## config.mk

```make
export PLATFORM = ihp-sg13g2
export DESIGN_NAME = mem_stage
export DESIGN_NICKNAME = d
export VERILOG_FILES = /design/src/rtl/mem_stage.sv
export SDC_FILE = /design/constraint.sdc
export NUM_CORES = 1
export LEC_CHECK = 0
export ABC_AREA = 1
export BUFFER_PORTS_ARGS = -buffer_cell sg13g2_buf_4
export CORE_ASPECT_RATIO = 0.75
export CORE_UTILIZATION = 46
export DETAILED_ROUTE_END_ITERATION = 8
export PLACE_DENSITY = 0.82
export SETUP_SLACK_MARGIN = 0.3
export SLEW_MARGIN = 30
export SYNTH_ARGS = -nofsm -noshare
export SYNTH_HDL_FRONTEND = slang
export SYNTH_SLANG_ARGS = --single-unit
```

## constraint.sdc

```tcl
create_clock -name CLK -period 1.4 [get_ports CLK]
set_clock_uncertainty 0.1 [all_clocks]
set_input_delay 0.14 -clock CLK [delete_from_list [all_inputs] [get_ports CLK]]
set_output_delay 0.14 -clock CLK [all_outputs]
set_load 0.02 [all_outputs]
```

## src/rtl/mem_stage.sv

```systemverilog
// Memory-access stage of the RV32I pipeline: issues one load/store at a time on the
// data-memory channel, formats load data, and registers the MEM/WB bundle.
module mem_stage #(
  parameter logic [31:0] NOP_INST = 32'h00000013
) (
  input  logic        CLK,
  input  logic        RES,
  input  logic        EX_MEM_valid,
  input  logic [31:0] EX_MEM_pc,
  input  logic [31:0] EX_MEM_inst,
  input  logic [31:0] EX_MEM_alu,
  input  logic [31:0] EX_MEM_rs2,
  input  logic [4:0]  EX_MEM_rd,
  output logic        MEM_STALL,
  output logic        DMEM_req,
  output logic        DMEM_we,
  output logic [31:0] DMEM_addr,
  output logic [31:0] DMEM_wdata,
  output logic [3:0]  DMEM_wstrb,
  input  logic        DMEM_ready,
  input  logic        DMEM_rvalid,
  input  logic [31:0] DMEM_rdata,
  output logic        MEM_WB_valid,
  output logic [31:0] MEM_WB_pc,
  output logic [31:0] MEM_WB_inst,
  output logic [31:0] MEM_WB_alu,
  output logic [4:0]  MEM_WB_rd,
  output logic [31:0] MEM_WB_data,
  output logic        MEM_WB_fault,
  output logic [1:0]  DBG_state
);

  // Channel handshake: a request is accepted at a rising edge where DMEM_req and
  // DMEM_ready are both high; DMEM_rvalid is honoured only in WAIT, one cycle or
  // more after the accepting edge. EX/MEM is held stable while MEM_STALL is high.

  localparam logic [6:0] OP_LOAD  = 7'b0000011;
  localparam logic [6:0] OP_STORE = 7'b0100011;

  typedef enum logic [1:0] {
    IDLE = 2'd0,
    REQ  = 2'd1,
    WAIT = 2'd2
  } state_t;

  state_t state_q, state_d;

  logic        wb_valid_q, wb_valid_d;
  logic [31:0] wb_pc_q, wb_pc_d;
  logic [31:0] wb_inst_q, wb_inst_d;
  logic [31:0] wb_alu_q, wb_alu_d;
  logic [4:0]  wb_rd_q, wb_rd_d;
  logic [31:0] wb_data_q, wb_data_d;
  logic        wb_fault_q, wb_fault_d;

  logic [6:0]  opcode;
  logic [2:0]  funct3;
  logic [1:0]  off;
  logic        is_load, is_store, mem_op;
  logic        bad_f3, misalign, fault, go;
  logic        req_raw, capture;
  logic [7:0]  ld_byte;
  logic [15:0] ld_half;
  logic [31:0] ld_data;
  logic [31:0] st_wdata;
  logic [3:0]  st_wstrb;

  assign opcode = EX_MEM_inst[6:0];
  assign funct3 = EX_MEM_inst[14:12];
  assign off    = EX_MEM_alu[1:0];

  assign is_load  = EX_MEM_valid && (opcode == OP_LOAD);
  assign is_store = EX_MEM_valid && (opcode == OP_STORE);
  assign mem_op   = is_load || is_store;

  assign bad_f3   = is_load ? ((funct3 == 3'b011) || (funct3[2:1] == 2'b11))
                            : (funct3 > 3'b010);
  assign misalign = ((funct3[1:0] == 2'b01) && off[0]) ||
                    ((funct3[1:0] == 2'b10) && (off != 2'b00));
  assign fault    = mem_op && (bad_f3 || misalign);
  assign go       = mem_op && !fault;

  always_comb begin
    st_wstrb = 4'b0000;
    st_wdata = EX_MEM_rs2;
    if (is_store) begin
      case (funct3[1:0])
        2'b00: begin
          st_wstrb = 4'b0001 << off;
          st_wdata = {4{EX_MEM_rs2[7:0]}};
        end
        2'b01: begin
          st_wstrb = 4'b0011 << off;
          st_wdata = {2{EX_MEM_rs2[15:0]}};
        end
        default: st_wstrb = 4'b1111;
      endcase
    end
  end

  assign ld_byte = DMEM_rdata[8*off +: 8];
  assign ld_half = DMEM_rdata[16*off[1] +: 16];

  always_comb begin
    case (funct3)
      3'b000:  ld_data = {{24{ld_byte[7]}}, ld_byte};
      3'b001:  ld_data = {{16{ld_half[15]}}, ld_half};
      3'b100:  ld_data = {24'h0, ld_byte};
      3'b101:  ld_data = {16'h0, ld_half};
      default: ld_data = DMEM_rdata;
    endcase
  end

  // capture = MEM/WB takes a new bundle (or a bubble) this edge; otherwise we stall.
  always_comb begin
    state_d = state_q;
    req_raw = 1'b0;
    capture = 1'b0;
    case (state_q)
      IDLE: begin
        if (go) begin
          req_raw = 1'b1;
          if (DMEM_ready) begin
            if (is_store) capture = 1'b1;
            else          state_d = WAIT;
          end else begin
            state_d = REQ;
          end
        end else begin
          capture = 1'b1;
        end
      end
      REQ: begin
        req_raw = 1'b1;
        if (DMEM_ready) begin
          if (is_store) begin
            capture = 1'b1;
            state_d = IDLE;
          end else begin
            state_d = WAIT;
          end
        end
      end
      WAIT: begin
        if (DMEM_rvalid) begin
          capture = 1'b1;
          state_d = IDLE;
        end
      end
      default: state_d = IDLE;
    endcase
  end

  always_comb begin
    wb_valid_d = 1'b0;
    wb_pc_d    = 32'h0;
    wb_inst_d  = NOP_INST;
    wb_alu_d   = 32'h0;
    wb_rd_d    = 5'd0;
    wb_data_d  = 32'h0;
    wb_fault_d = 1'b0;
    if (capture && EX_MEM_valid) begin
      wb_valid_d = 1'b1;
      wb_pc_d    = EX_MEM_pc;
      wb_inst_d  = EX_MEM_inst;
      wb_alu_d   = EX_MEM_alu;
      if (fault) begin
        wb_fault_d = 1'b1;
      end else begin
        wb_rd_d   = EX_MEM_rd;
        wb_data_d = is_load ? ld_data : EX_MEM_alu;
      end
    end
  end

  always_ff @(posedge CLK or negedge RES) begin
    if (!RES) begin
      state_q    <= IDLE;
      wb_valid_q <= 1'b0;
      wb_pc_q    <= 32'h0;
      wb_inst_q  <= NOP_INST;
      wb_alu_q   <= 32'h0;
      wb_rd_q    <= 5'd0;
      wb_data_q  <= 32'h0;
      wb_fault_q <= 1'b0;
    end else begin
      state_q    <= state_d;
      wb_valid_q <= wb_valid_d;
      wb_pc_q    <= wb_pc_d;
      wb_inst_q  <= wb_inst_d;
      wb_alu_q   <= wb_alu_d;
      wb_rd_q    <= wb_rd_d;
      wb_data_q  <= wb_data_d;
      wb_fault_q <= wb_fault_d;
    end
  end

  // Request and stall are gated by reset so both read low while RES is held.
  assign DMEM_req   = RES && req_raw;
  assign MEM_STALL  = RES && !capture;
  assign DMEM_we    = is_store;
  assign DMEM_addr  = {EX_MEM_alu[31:2], 2'b00};
  assign DMEM_wdata = st_wdata;
  assign DMEM_wstrb = st_wstrb;

  assign MEM_WB_valid = wb_valid_q;
  assign MEM_WB_pc    = wb_pc_q;
  assign MEM_WB_inst  = wb_inst_q;
  assign MEM_WB_alu   = wb_alu_q;
  assign MEM_WB_rd    = wb_rd_q;
  assign MEM_WB_data  = wb_data_q;
  assign MEM_WB_fault = wb_fault_q;
  assign DBG_state    = state_q;

endmodule

```

After elaboration in Yosys (flattened, before gate mapping):

Index checks and enable logic that the tools add are counted.

* shift-type cells: 4
* reduce and logical (&&, ||, !) cells: 20
* order comparisons: 1
* multipliers: 0
* add/subtract/negate cells: 0
* divide/modulo/power cells: 0
* equality and inequality tests: 15
* bitwise operators: 0
* muxes and demuxes: 31

Operators with widths (number)
* two-way mux 32 bit: 7
* case mux 32 bit (4 select lines): 1
* case mux 32 bit (2 select lines): 1
* variable part select 32 x 6 -> 16 bit: 1
* variable part select 32 x 6 -> 8 bit: 1
* two-way mux 2 bit: 6
* two-way mux 5 bit: 2
* logical AND 1 bit: 9
* two-way mux 1 bit: 9
* case mux 4 bit (2 select lines): 1
* equality test 7 x 2 -> 1 bit (second input constant): 1
* equality test 7 x 6 -> 1 bit (second input constant): 1
* equality test 2 bit (second input constant): 3
* equality test 3 bit (second input constant): 2
* inequality test 2 bit (second input constant): 3
* case mux 2 bit (3 select lines): 1
* equality test 2 x 1 -> 1 bit (second input constant): 2
* logical NOT 2 bit: 2
* logical OR 1 bit: 4
* two-way mux 4 bit: 1
* AND reduction 4 bit: 1
* left shift 1 x 2 -> 4 bit (first input constant): 1
* left shift 2 x 2 -> 4 bit (first input constant): 1
* equality test 3 x 1 -> 1 bit (second input constant): 1
* other kinds (8): 9

* RAM bits: 0
* register bits after elaboration: 137
* bits in latches: 0
* ROM bits: 0
* output and inout bits: 208
* memories: 0
* logic and storage cells: 79
* input bits: 170

Longest topological paths before layout:

Gate-level depths: netlist of the first run.

* word-level depth: 11
* gate-level depth with buffers: 14
* gate-level depth less buffers: 10

Least setup slack after synthesis of the first run:

Ideal clock, no wire load.

* kind: input port to flip-flop
* start point: input port EX_MEM_inst[3]
* end point: register wb_inst_q[5] (netlist: MEM_WB_inst[5])
* setup slack: 0.136 ns
* setup time: 0.118 ns
* required time: 1.182 ns
* stages: 14
* arrival time: 1.046 ns
* cell sequence: inv_2 nand2_2 nor2_2 nand3_1 buf_4 nand2_2 nand4_1 nand2_2 nand2_2 nand2_2 buf_8 buf_16 buf_16 nor2_2

* cells in the longest elaborated chain, start to end: 11
* elaborated cells on any way between the ends: 16
* classes of those cells: eq/ne (2); mux (6); reduce/logical (8)

Ends and longest elaborated chain
* from (decl): RTL line 10 `input logic [31:0] EX_MEM_inst,`
* equality test 7 x 2 -> 1 bit: RTL line 72 `assign is_load = EX_MEM_valid && (opcode == OP_LOAD);`
* logical AND 1 bit: RTL line 72
* two-way mux 1 bit: RTL line 76 `assign bad_f3 = is_load ? ((funct3 == 3'b011) || (funct3[2:1] == 2'b11))`
* logical OR 1 bit: RTL line 80 `assign fault = mem_op && (bad_f3 || misalign);`
* logical AND 1 bit: RTL line 80
* logical NOT 1 bit: RTL line 81 `assign go = mem_op && !fault;`
* logical AND 1 bit: RTL line 81
* two-way mux 1 bit: RTL line 121 `if (go) begin`
* case mux 1 bit (3 select lines) *: RTL line 119 `case (state_q)`
* logical AND 1 bit *: RTL line 162 `if (capture && EX_MEM_valid) begin`
* two-way mux 32 bit *: RTL line 162
* net wb_inst_d[5]: RTL line 50 `logic [31:0] wb_inst_q, wb_inst_d;`
* to (signal assigned): RTL line 190 `wb_inst_q <= wb_inst_d;`
* to (decl): RTL line 50

Mark *: on every way through the listed nets, which the timed path passes. The rest lies on a longest branch.
A chain may end at the register's enable or synchronous reset.

Worst setup path after layout of the first run:

* start point: input port EX_MEM_inst[4]
* end point: register wb_data_q[12] (netlist: MEM_WB_data[12])

* cells in the longest elaborated chain, start to end: 11
* elaborated cells on any way between the ends: 18
* classes of those cells: eq/ne (2); mux (8); reduce/logical (8)

Ends and longest elaborated chain
* equality test 7 x 2 -> 1 bit: RTL line 72
* logical AND 1 bit: RTL line 72
* two-way mux 1 bit: RTL line 76
* logical OR 1 bit: RTL line 80
* logical AND 1 bit: RTL line 80
* logical NOT 1 bit: RTL line 81
* logical AND 1 bit: RTL line 81
* two-way mux 1 bit: RTL line 121
* case mux 1 bit (3 select lines): RTL line 119
* logical AND 1 bit: RTL line 162
* two-way mux 32 bit *: RTL line 162
* net wb_data_d[12]: RTL line 53 `logic [31:0] wb_data_q, wb_data_d;`
* to (signal assigned): RTL line 193 `wb_data_q <= wb_data_d;`
* to (decl): RTL line 53

Marks and branches as above.

==> results of run 1 <==
[cell type report]
| type | count | area, µm² | share of cell area, % |
|---|---|---|---|
| clock inverters | 9 | 49.0 | 0.219 |
| tie cells | 2 | 14.5 | 0.0649 |
| clock buffers | 49 | 1500 | 6.73 |
| inverters | 57 | 365 | 1.63 |
| flip-flops and latches | 137 | 6720 | 30.0 |
| multi-input cells | 343 | 3650 | 16.3 |
| repair buffers | 637 | 10100 | 45.0 |
[flip-flops by register name, indices dropped and copies added (netlist names)]
name / cells
DBG_state: 2
MEM_WB_rd: 5
MEM_WB_fault: 1
MEM_WB_pc: 32
MEM_WB_inst: 32
MEM_WB_valid: 1
MEM_WB_alu: 32
MEM_WB_data: 32
[layer usage]
metal   track usage (%)  share of wire (%)  wire length (µm)
Metal5            0.251               0.77               470
Metal4             2.14                 13              7630
Metal3             28.5                 43             26200
Metal2             44.3                 44             26800
[cells in the final DEF, fill, tap and decap left out, drive strengths merged, types with 25 or more instances in the layout]
master / n
dlygate4sd3: 127
buf: 559
nor2: 54
a21oi: 29
inv: 66
a22oi: 33
nor2b: 116
nand2: 43
dfrbpq: 137
o21ai: 25
[timing repair]
item,4_1_cts,5_1_grt
endpoints found under the setup margin,155,168
setup buffers,28,12
hold buffers,126,1
resized for setup,116,113
hold endpoints to repair,137,1
pin swaps,6,7
[stage by stage]
step | util, % | setup WS, ps
after detailed placement | 70.4 | -188
after global routing | 94.1 | -427
after floorplan | - | 151
after CTS | 90.5 | 51.8
final | 94.1 | -392
after global placement | 70.4 | -11.5
[path summary, 6_finish.rpt]
| path | from | end | slack (ps) | cells past startpoint |
|---|---|---|---|---|
| worst max-delay path | EX_MEM_inst[4] | MEM_WB_data[12] | -390 | 15 |
| worst min-delay path | RES | MEM_WB_alu[12] | 30 | 2 |
| worst max register to register | DBG_state[0] | MEM_WB_data[1] | -110 | 9 |
| worst min register to register | DBG_state[1] | DBG_state[0] | 230 | 1 |
| max in group asynchronous | RES | MEM_WB_pc[8] | 450 | 4 |
| min in group CLK | DMEM_rdata[6] | MEM_WB_data[6] | 30 | 5 |
[power by group]
| group | total [mW] | switching [mW] | internal [mW] |
|---|---|---|---|
| Clock | 5.30 | 1.88 | 3.41 |
| Combinational | 6.94 | 3.22 | 3.72 |
| Sequential | 7.27 | 0.443 | 6.83 |
[cells by family (layout without fill, tap and decap cells)]
kind of cell | count (synthesis) | in the layout | share of synthesized area (%)
AOI/OAI and AO/OA | 89 | 89 | 7.82
muxes | 15 | 15 | 2.44
DFF | 137 | 137 | 60.1
other | 1 | 2 | 0.0650
and+or+nand+nor | 239 | 239 | 18.9
buffers and inverters | 127 | 752 | 10.6
==> results.md, run 1 <==
STA:
- The max-fanout violation count was 1.
- The final count of pins violating max slew is 0.
- The number of failing setup endpoints in the final timing report is 165.
- The final worst-path cycle share is 128%.
- Setup repair after global routing could not meet its margin everywhere.
- The post-route minimum period is 1790 ps.
- The final number of hold-violating endpoints is 0.
- Once routing completed, OpenROAD measured the worst setup slack at -392 ps.
- The setup TNS is -33380 ps.
- The highest achievable clock rate is 0.558 GHz.
- For the pin with the worst max-slew slack, the measured transition is 399 ps.
- The worst slew margin relative to its limit is 84.1%.
- The final-layout worst hold slack is 30.9 ps.

Clocking:
- The H-tree level count is 5.
- The clock tree root driver cell is buf_8.
- TritonCTS built the clock tree.
- Clock-pin slew was measured on the worst setup and hold paths at 30 ps.
- The clock sink count is 137.
- The number of buffers created by CTS is 49.
- The clock latency at the later pin of the worst-skew pair is 370 ps.
- The maximum buffer depth of the clock tree is 3.

Hold path:
- The worst hold path belongs to the class in -> async.

Synth:
- The share of synthesized area in the top cell type comes to 60.1%.
- In this run, distinct cell masters in the synthesized netlist total 28.
- Summing every instance area after synthesis gives 0.0112 mm².
- By instance count, the leading cell after synthesis is dfrbpq_1.
- Sorting the synthesized cells by area gives the leading types as dfrbpq_1 (60%), nor2b_1 (9.3%), a22oi_1 (3.2%).
- The number of register bits inferred by synthesis is 137.
- A synthesized cell averages 18.4 µm².
- The commonest cells after synthesis are dfrbpq_1 (137), nor2b_1 (115), inv_1 (52).
- For this run, the leading register cell type out of synthesis is dfrbpq_1.
- The largest total area in the synthesized netlist belongs to dfrbpq_1.
- Synthesis produced a netlist whose cell count is 608.
- For this run, the number of Yosys warnings is 1.
- The register area share after synthesis is 60.1%.

Place:
- In this run, placement finished with an instance count of 1009.
- The number of I/O port buffers is 375.
- Once placement finished, the instance area stood at 0.0167 mm².
- The final RePlAce weighted congestion is 0.613.
- The HPWL after detailed placement is 28300 µm.

Die:
- The die covers 0.0365 mm².
- The floorplan step defined a core boundary enclosing 0.0238 mm².
- The site row count is 35.
- During I/O placement, the number of pins put on the boundary was 378.
- In this run the vertical extent of the chip is 170 µm.
- In this run the horizontal extent of the chip is 215 µm.
- Once the floorplan was initialized, standard cells occupied 47.0% of the core.
- During tapcell insertion the tool placed 0 well taps.

Setup path:
- The signal on the critical path passes through buf_16 > inv_8 > nand2_2 > buf_1 > buf_1 > buf_1 > nor2b_2 > nand3_1 > buf_4 > buf_1 > buf_1 > buf_2 > buf_1 > a22oi_1 > nor2b_1.
- In this run the worst path has a maximum fanout of 8.
- The critical path is of the in -> reg type.
- The element type at the critical path end is a flip-flop.
- The required time at the worst-slack endpoint is 1510 ps.
- The cell family contributing the most delay on the critical path is buffers and inverters.
- Data on the critical path arrives at its endpoint at 1900 ps.
- The startpoint kind of the worst setup timing path is an input port.
- Together, buffers and inverters on the worst path number 10.
- The critical path's largest stage delay is 230 ps.
- The most prevalent standard cell on the critical path is buf_1.
- The largest individual stage delay along the critical path comes from the cell nor2b_1.

Routing:
- The total vias in the final route is 8230.
- The first routing iteration left 959 violations.
- The count of nets left with antenna violations once routing finished came out at 0.
- For this block, the routed nets add up to 61000 µm of wire.
- The pre-antenna-repair detailed-routing pass consisted of 5 iterations.
- The detail-routed net length per standard cell is 49.5 µm.
- For this run, design rule violations remaining after detail routing come to 0.
- After detailed routing, the number of vias per cell comes to 6.67.

Cells and area:
- Counting the fill cells in the layout gives 392.
- After routing the design area is 0.0224 mm².
- The number of nets at the end of the flow is 1397.
- The synthesis-to-layout area growth is 100%.
- The number of antenna repair diodes is 0.
- The non-filler instance count after layout is 1234.
- In the final layout, the share of cells above drive strength 1 is 51.8%.

Status:
- The checks that failed: fanout limit, setup timing.
- The run finished, with violations left.

Global route:
- The initial antenna violation count is 0.
- The first global-routing pass estimated 71200 µm of wire.
- The via count of the first global-routing pass came to 7617.
- The global-route usage over all layers is 18.4%.
- Entering global routing, the biggest net connects 17 pins.
- After global routing the overflow that remains totals 0.

Job:
- Across the run, the number of max-cap violations was 0.

Power:
- The worst vdd rail ir drop is 31.3 mV.
- Power comes to 19.5 mW.
- The power per unit of standard cell area is 872 mW/mm².
- The leakage power of the design is 452 nW.
(Power assumes the default switching activity.)
==> run 2: changes to the inputs <==
clock period = 1.65 ns   (was 1.4 ns; I/O delays follow)
==> run 2 against run 1 <==
- the flow finishes with violations (fanout limit)
- routed wire length fell by 22%
- global-route usage fell by 2.5 points
- combinational power fell by 44%
- first-iteration DRC count fell by 30%
- critical path depth fell by 4
- power fell by 26%
- via count fell by 13%
- design area fell by 8.4%
==> results.md, run 2 (synthesis results as in run 1) <==
Clocking:
- The clock tree root driver cell is buf_8.
- TritonCTS built the clock tree.
- The maximum buffer depth of the clock tree came to 3 (unchanged).
- The H-tree level count was 5 (unchanged).
- The number of buffers created by CTS came to 49 (unchanged).
- The clock latency at the later pin of the worst-skew pair is 360 ps (about the same).
- The clock sink count was 137 (unchanged).
- The clock transition at the register clock pins on the worst setup and hold paths after CTS came to 30 ps (about the same).

Power:
- The leakage power of the design is 486 nW (+7.5%).
- The power per unit of standard cell area was 700 mW/mm² (-20%).
- The worst vdd rail ir drop is 12.5 mV (-60%).

Place:
- The number of I/O port buffers came to 375 (unchanged).
- The cell area reported after detailed placement was 0.0164 mm² (-2.2%).
- The number of placed cells counting well taps is 990 (-1.9%).
- The HPWL after detailed placement is 27800 µm (-1.6%).
- The final RePlAce weighted congestion is 0.621 (+1.3%).

Cells and area:
- The final design area excluding fillers came to 0.0205 mm² (-8.4%).
- The area growth from synthesis to layout is 83.5%.
- Leaving out fill and tap cells, the most frequent cells in the layout are buf_4 (379), dfrbpq_1 (136), dlygate4sd3_1 (122).
- The number of antenna repair diodes is 0 (unchanged).
- Leaving out fill and tap cells, the most frequent cell in the layout is buf_4.
- The non-filler instance count after layout came to 1198 (-2.9%).
- The fraction of layout instances using a drive strength above 1 is 43.7% (-8.0 points).
- The end-of-flow core utilization is 86.3% (-7.9 points).
- The number of nets at the end of the flow was 1361 (-2.6%).

Global route:
- The pin count of the biggest net entering global routing is 17 (unchanged).
- The via count of the first global-routing pass was 6968 (-8.5%).
- The Metal3 demand-to-capacity share in global routing is 25.0% (-3.5 points).
- The global routing stage identified its most utilized layer as Metal2.
- The global route total overflow was 0 (unchanged).
- The global-route wire length before repair is 62200 µm (-13%).
- The initial antenna violation count was 0 (unchanged).
- The Metal4 track demand over resource was 1.26% (-0.88 points).
- The global-route usage over all layers is 15.8% (-2.5 points).
- The Metal2 demand-to-capacity share in global routing is 38.6% (-5.7 points).

Setup path:
- The critical setup path kind is in -> out.
- The endpoint arrival time on the critical path is 1220 ps (-680 ps).
- The startpoint kind of the worst setup timing path is an input port.
- The most prevalent standard cell on the critical path is nand2_2.
- The slowest stage cell on the critical path is nand4_1.
- The signal on the critical path passes through buf_8 > inv_8 > nand2_2 > nor2_2 > buf_2 > and2_1 > nand4_1 > nand2_2 > nand2_2 > nor2b_1 > buf_4.
- The required time at the worst-slack endpoint is 1380 ps (-130 ps).
- The element type at the critical path end is an output pin.
- The critical path's largest stage delay was 190 ps (-40 ps).
- The cell count of the worst reg-to-reg path is 10 (+1).
- The biggest fanout along the worst timing path was 3 (-5).

STA:
- The final-layout worst hold slack is 4.85 ps (-26.1 ps).
- The final number of hold-violating endpoints is 0 (unchanged).
- The setup TNS came to 0 ps (+33380 ps).
- The number of failing setup endpoints in the final timing report is 0 (-100%).
- Dividing the final minimum period by the clock period gives 90.1%.
- Setup repair after global routing could not meet its margin everywhere.
- The worst slew margin relative to its limit came to 89.0% (+5.0 points).
- The transition at the pin with the smallest max-transition slack is 275 ps (-124 ps).
- The final count of pins violating max slew is 0 (unchanged).
- The highest achievable clock rate is 0.673 GHz.
- The smallest clock period supported by the final layout is computed as 1490 ps.
- The max-fanout violation count was 1 (unchanged).

Routing:
- The count of TritonRoute iterations in the first routing pass is 5 (unchanged).
- The total vias in the final route came to 7154 (-13%).
- The remaining number of nets flagged by the antenna check after routing is 0 (unchanged).
- The detailed-route vias per instance is 5.97 (-10%).
- The number of DRC violations after detailed-routing iteration 0 is 676 (-30%).
- The detail-routed net length per standard cell is 39.9 µm (-19%).
- The number of design rule violations left after detail routing came to 0 (unchanged).
- The aggregate routed wire length was 47800 µm (-22%).

Hold path:
- The path type of the worst min-delay path is in -> reg.
- The worst hold path passes through 4 cells.

Die:
- The site row count was 35 (unchanged).
- The area of the die came to 0.0365 mm² (unchanged).
- The x dimension of the die is 215 µm (unchanged).
- The core box area is 0.0238 mm² (unchanged).
- The number of top-level design ports is 378 (unchanged).
- The well-tap cell count was 0 (unchanged).
- The initial core utilization is 47.0% (unchanged).
- The die height is 170 µm (unchanged).

Status:
- The checks that failed: fanout limit.
- The flow ran to the end, but the final reports show violations.

Job:
- The number of max-cap violations is 0 (unchanged).
==> run 2: cell count changes in the layout (fill, tap and decap cells not counted), sizes merged <==
cell / previous run / this run
buf: 559 / 528
dlygate4sd3: 127 / 122
==> run 2: metal layers <==
metal	vias to the layer above	wire length, µm
Metal1	3189	-
Metal2	3550	22800
Metal3	407	21000
Metal4	8	3950
Metal5	-	59
==> run 2: power by group <==
group,internal (mW),switching [mW]
clock,2.89,1.45
sequential,5.79,0.317
combinational,1.82,2.07
==> run 2: final timing paths <==
kind                                 from  slack, ps             end
max reg2reg                  DBG_state[0]        300    MEM_WB_pc[8]
min reg2reg                  DBG_state[0]        340    DBG_state[1]
min in group asynchronous             RES         70   MEM_WB_pc[25]
min                         DMEM_rdata[8]          5  MEM_WB_data[8]
max in group asynchronous             RES        910   MEM_WB_pc[22]
max                        EX_MEM_inst[3]        160       MEM_STALL
==> run 2: per-stage QoR <==
step	total power, mW	worst slack [ps]
floorplan	7.71	361
global placement	9.21	64.5
detailed placement	9.27	28.6
CTS	13.7	302
global route	14.7	126
finish	14.3	163
==> run 2: timing repair <==
action	4_1_cts	5_1_grt
resized for setup	23	50
setup endpoints to repair	25	134
hold endpoints to repair	126	0
hold buffers	123	0
setup buffers	10	18
gates cloned	0	0
pin swaps	6	10
==> run 2: worst max-delay path, delay by kind of cell <==
family                 cells  cell delay [ps]
buffers and inverters      4              310
and+or+nand+nor            7              730
==> run 2: area by class of cell <==
class,instances,area (µm²)
tie cells,2,14.5
multi-input cells,343,3330
fillers,676,3260
inverters,57,354
clock inverters,9,49.0
flip-flops and latches,137,6710
clock buffers,49,1500
repair buffers,601,8530
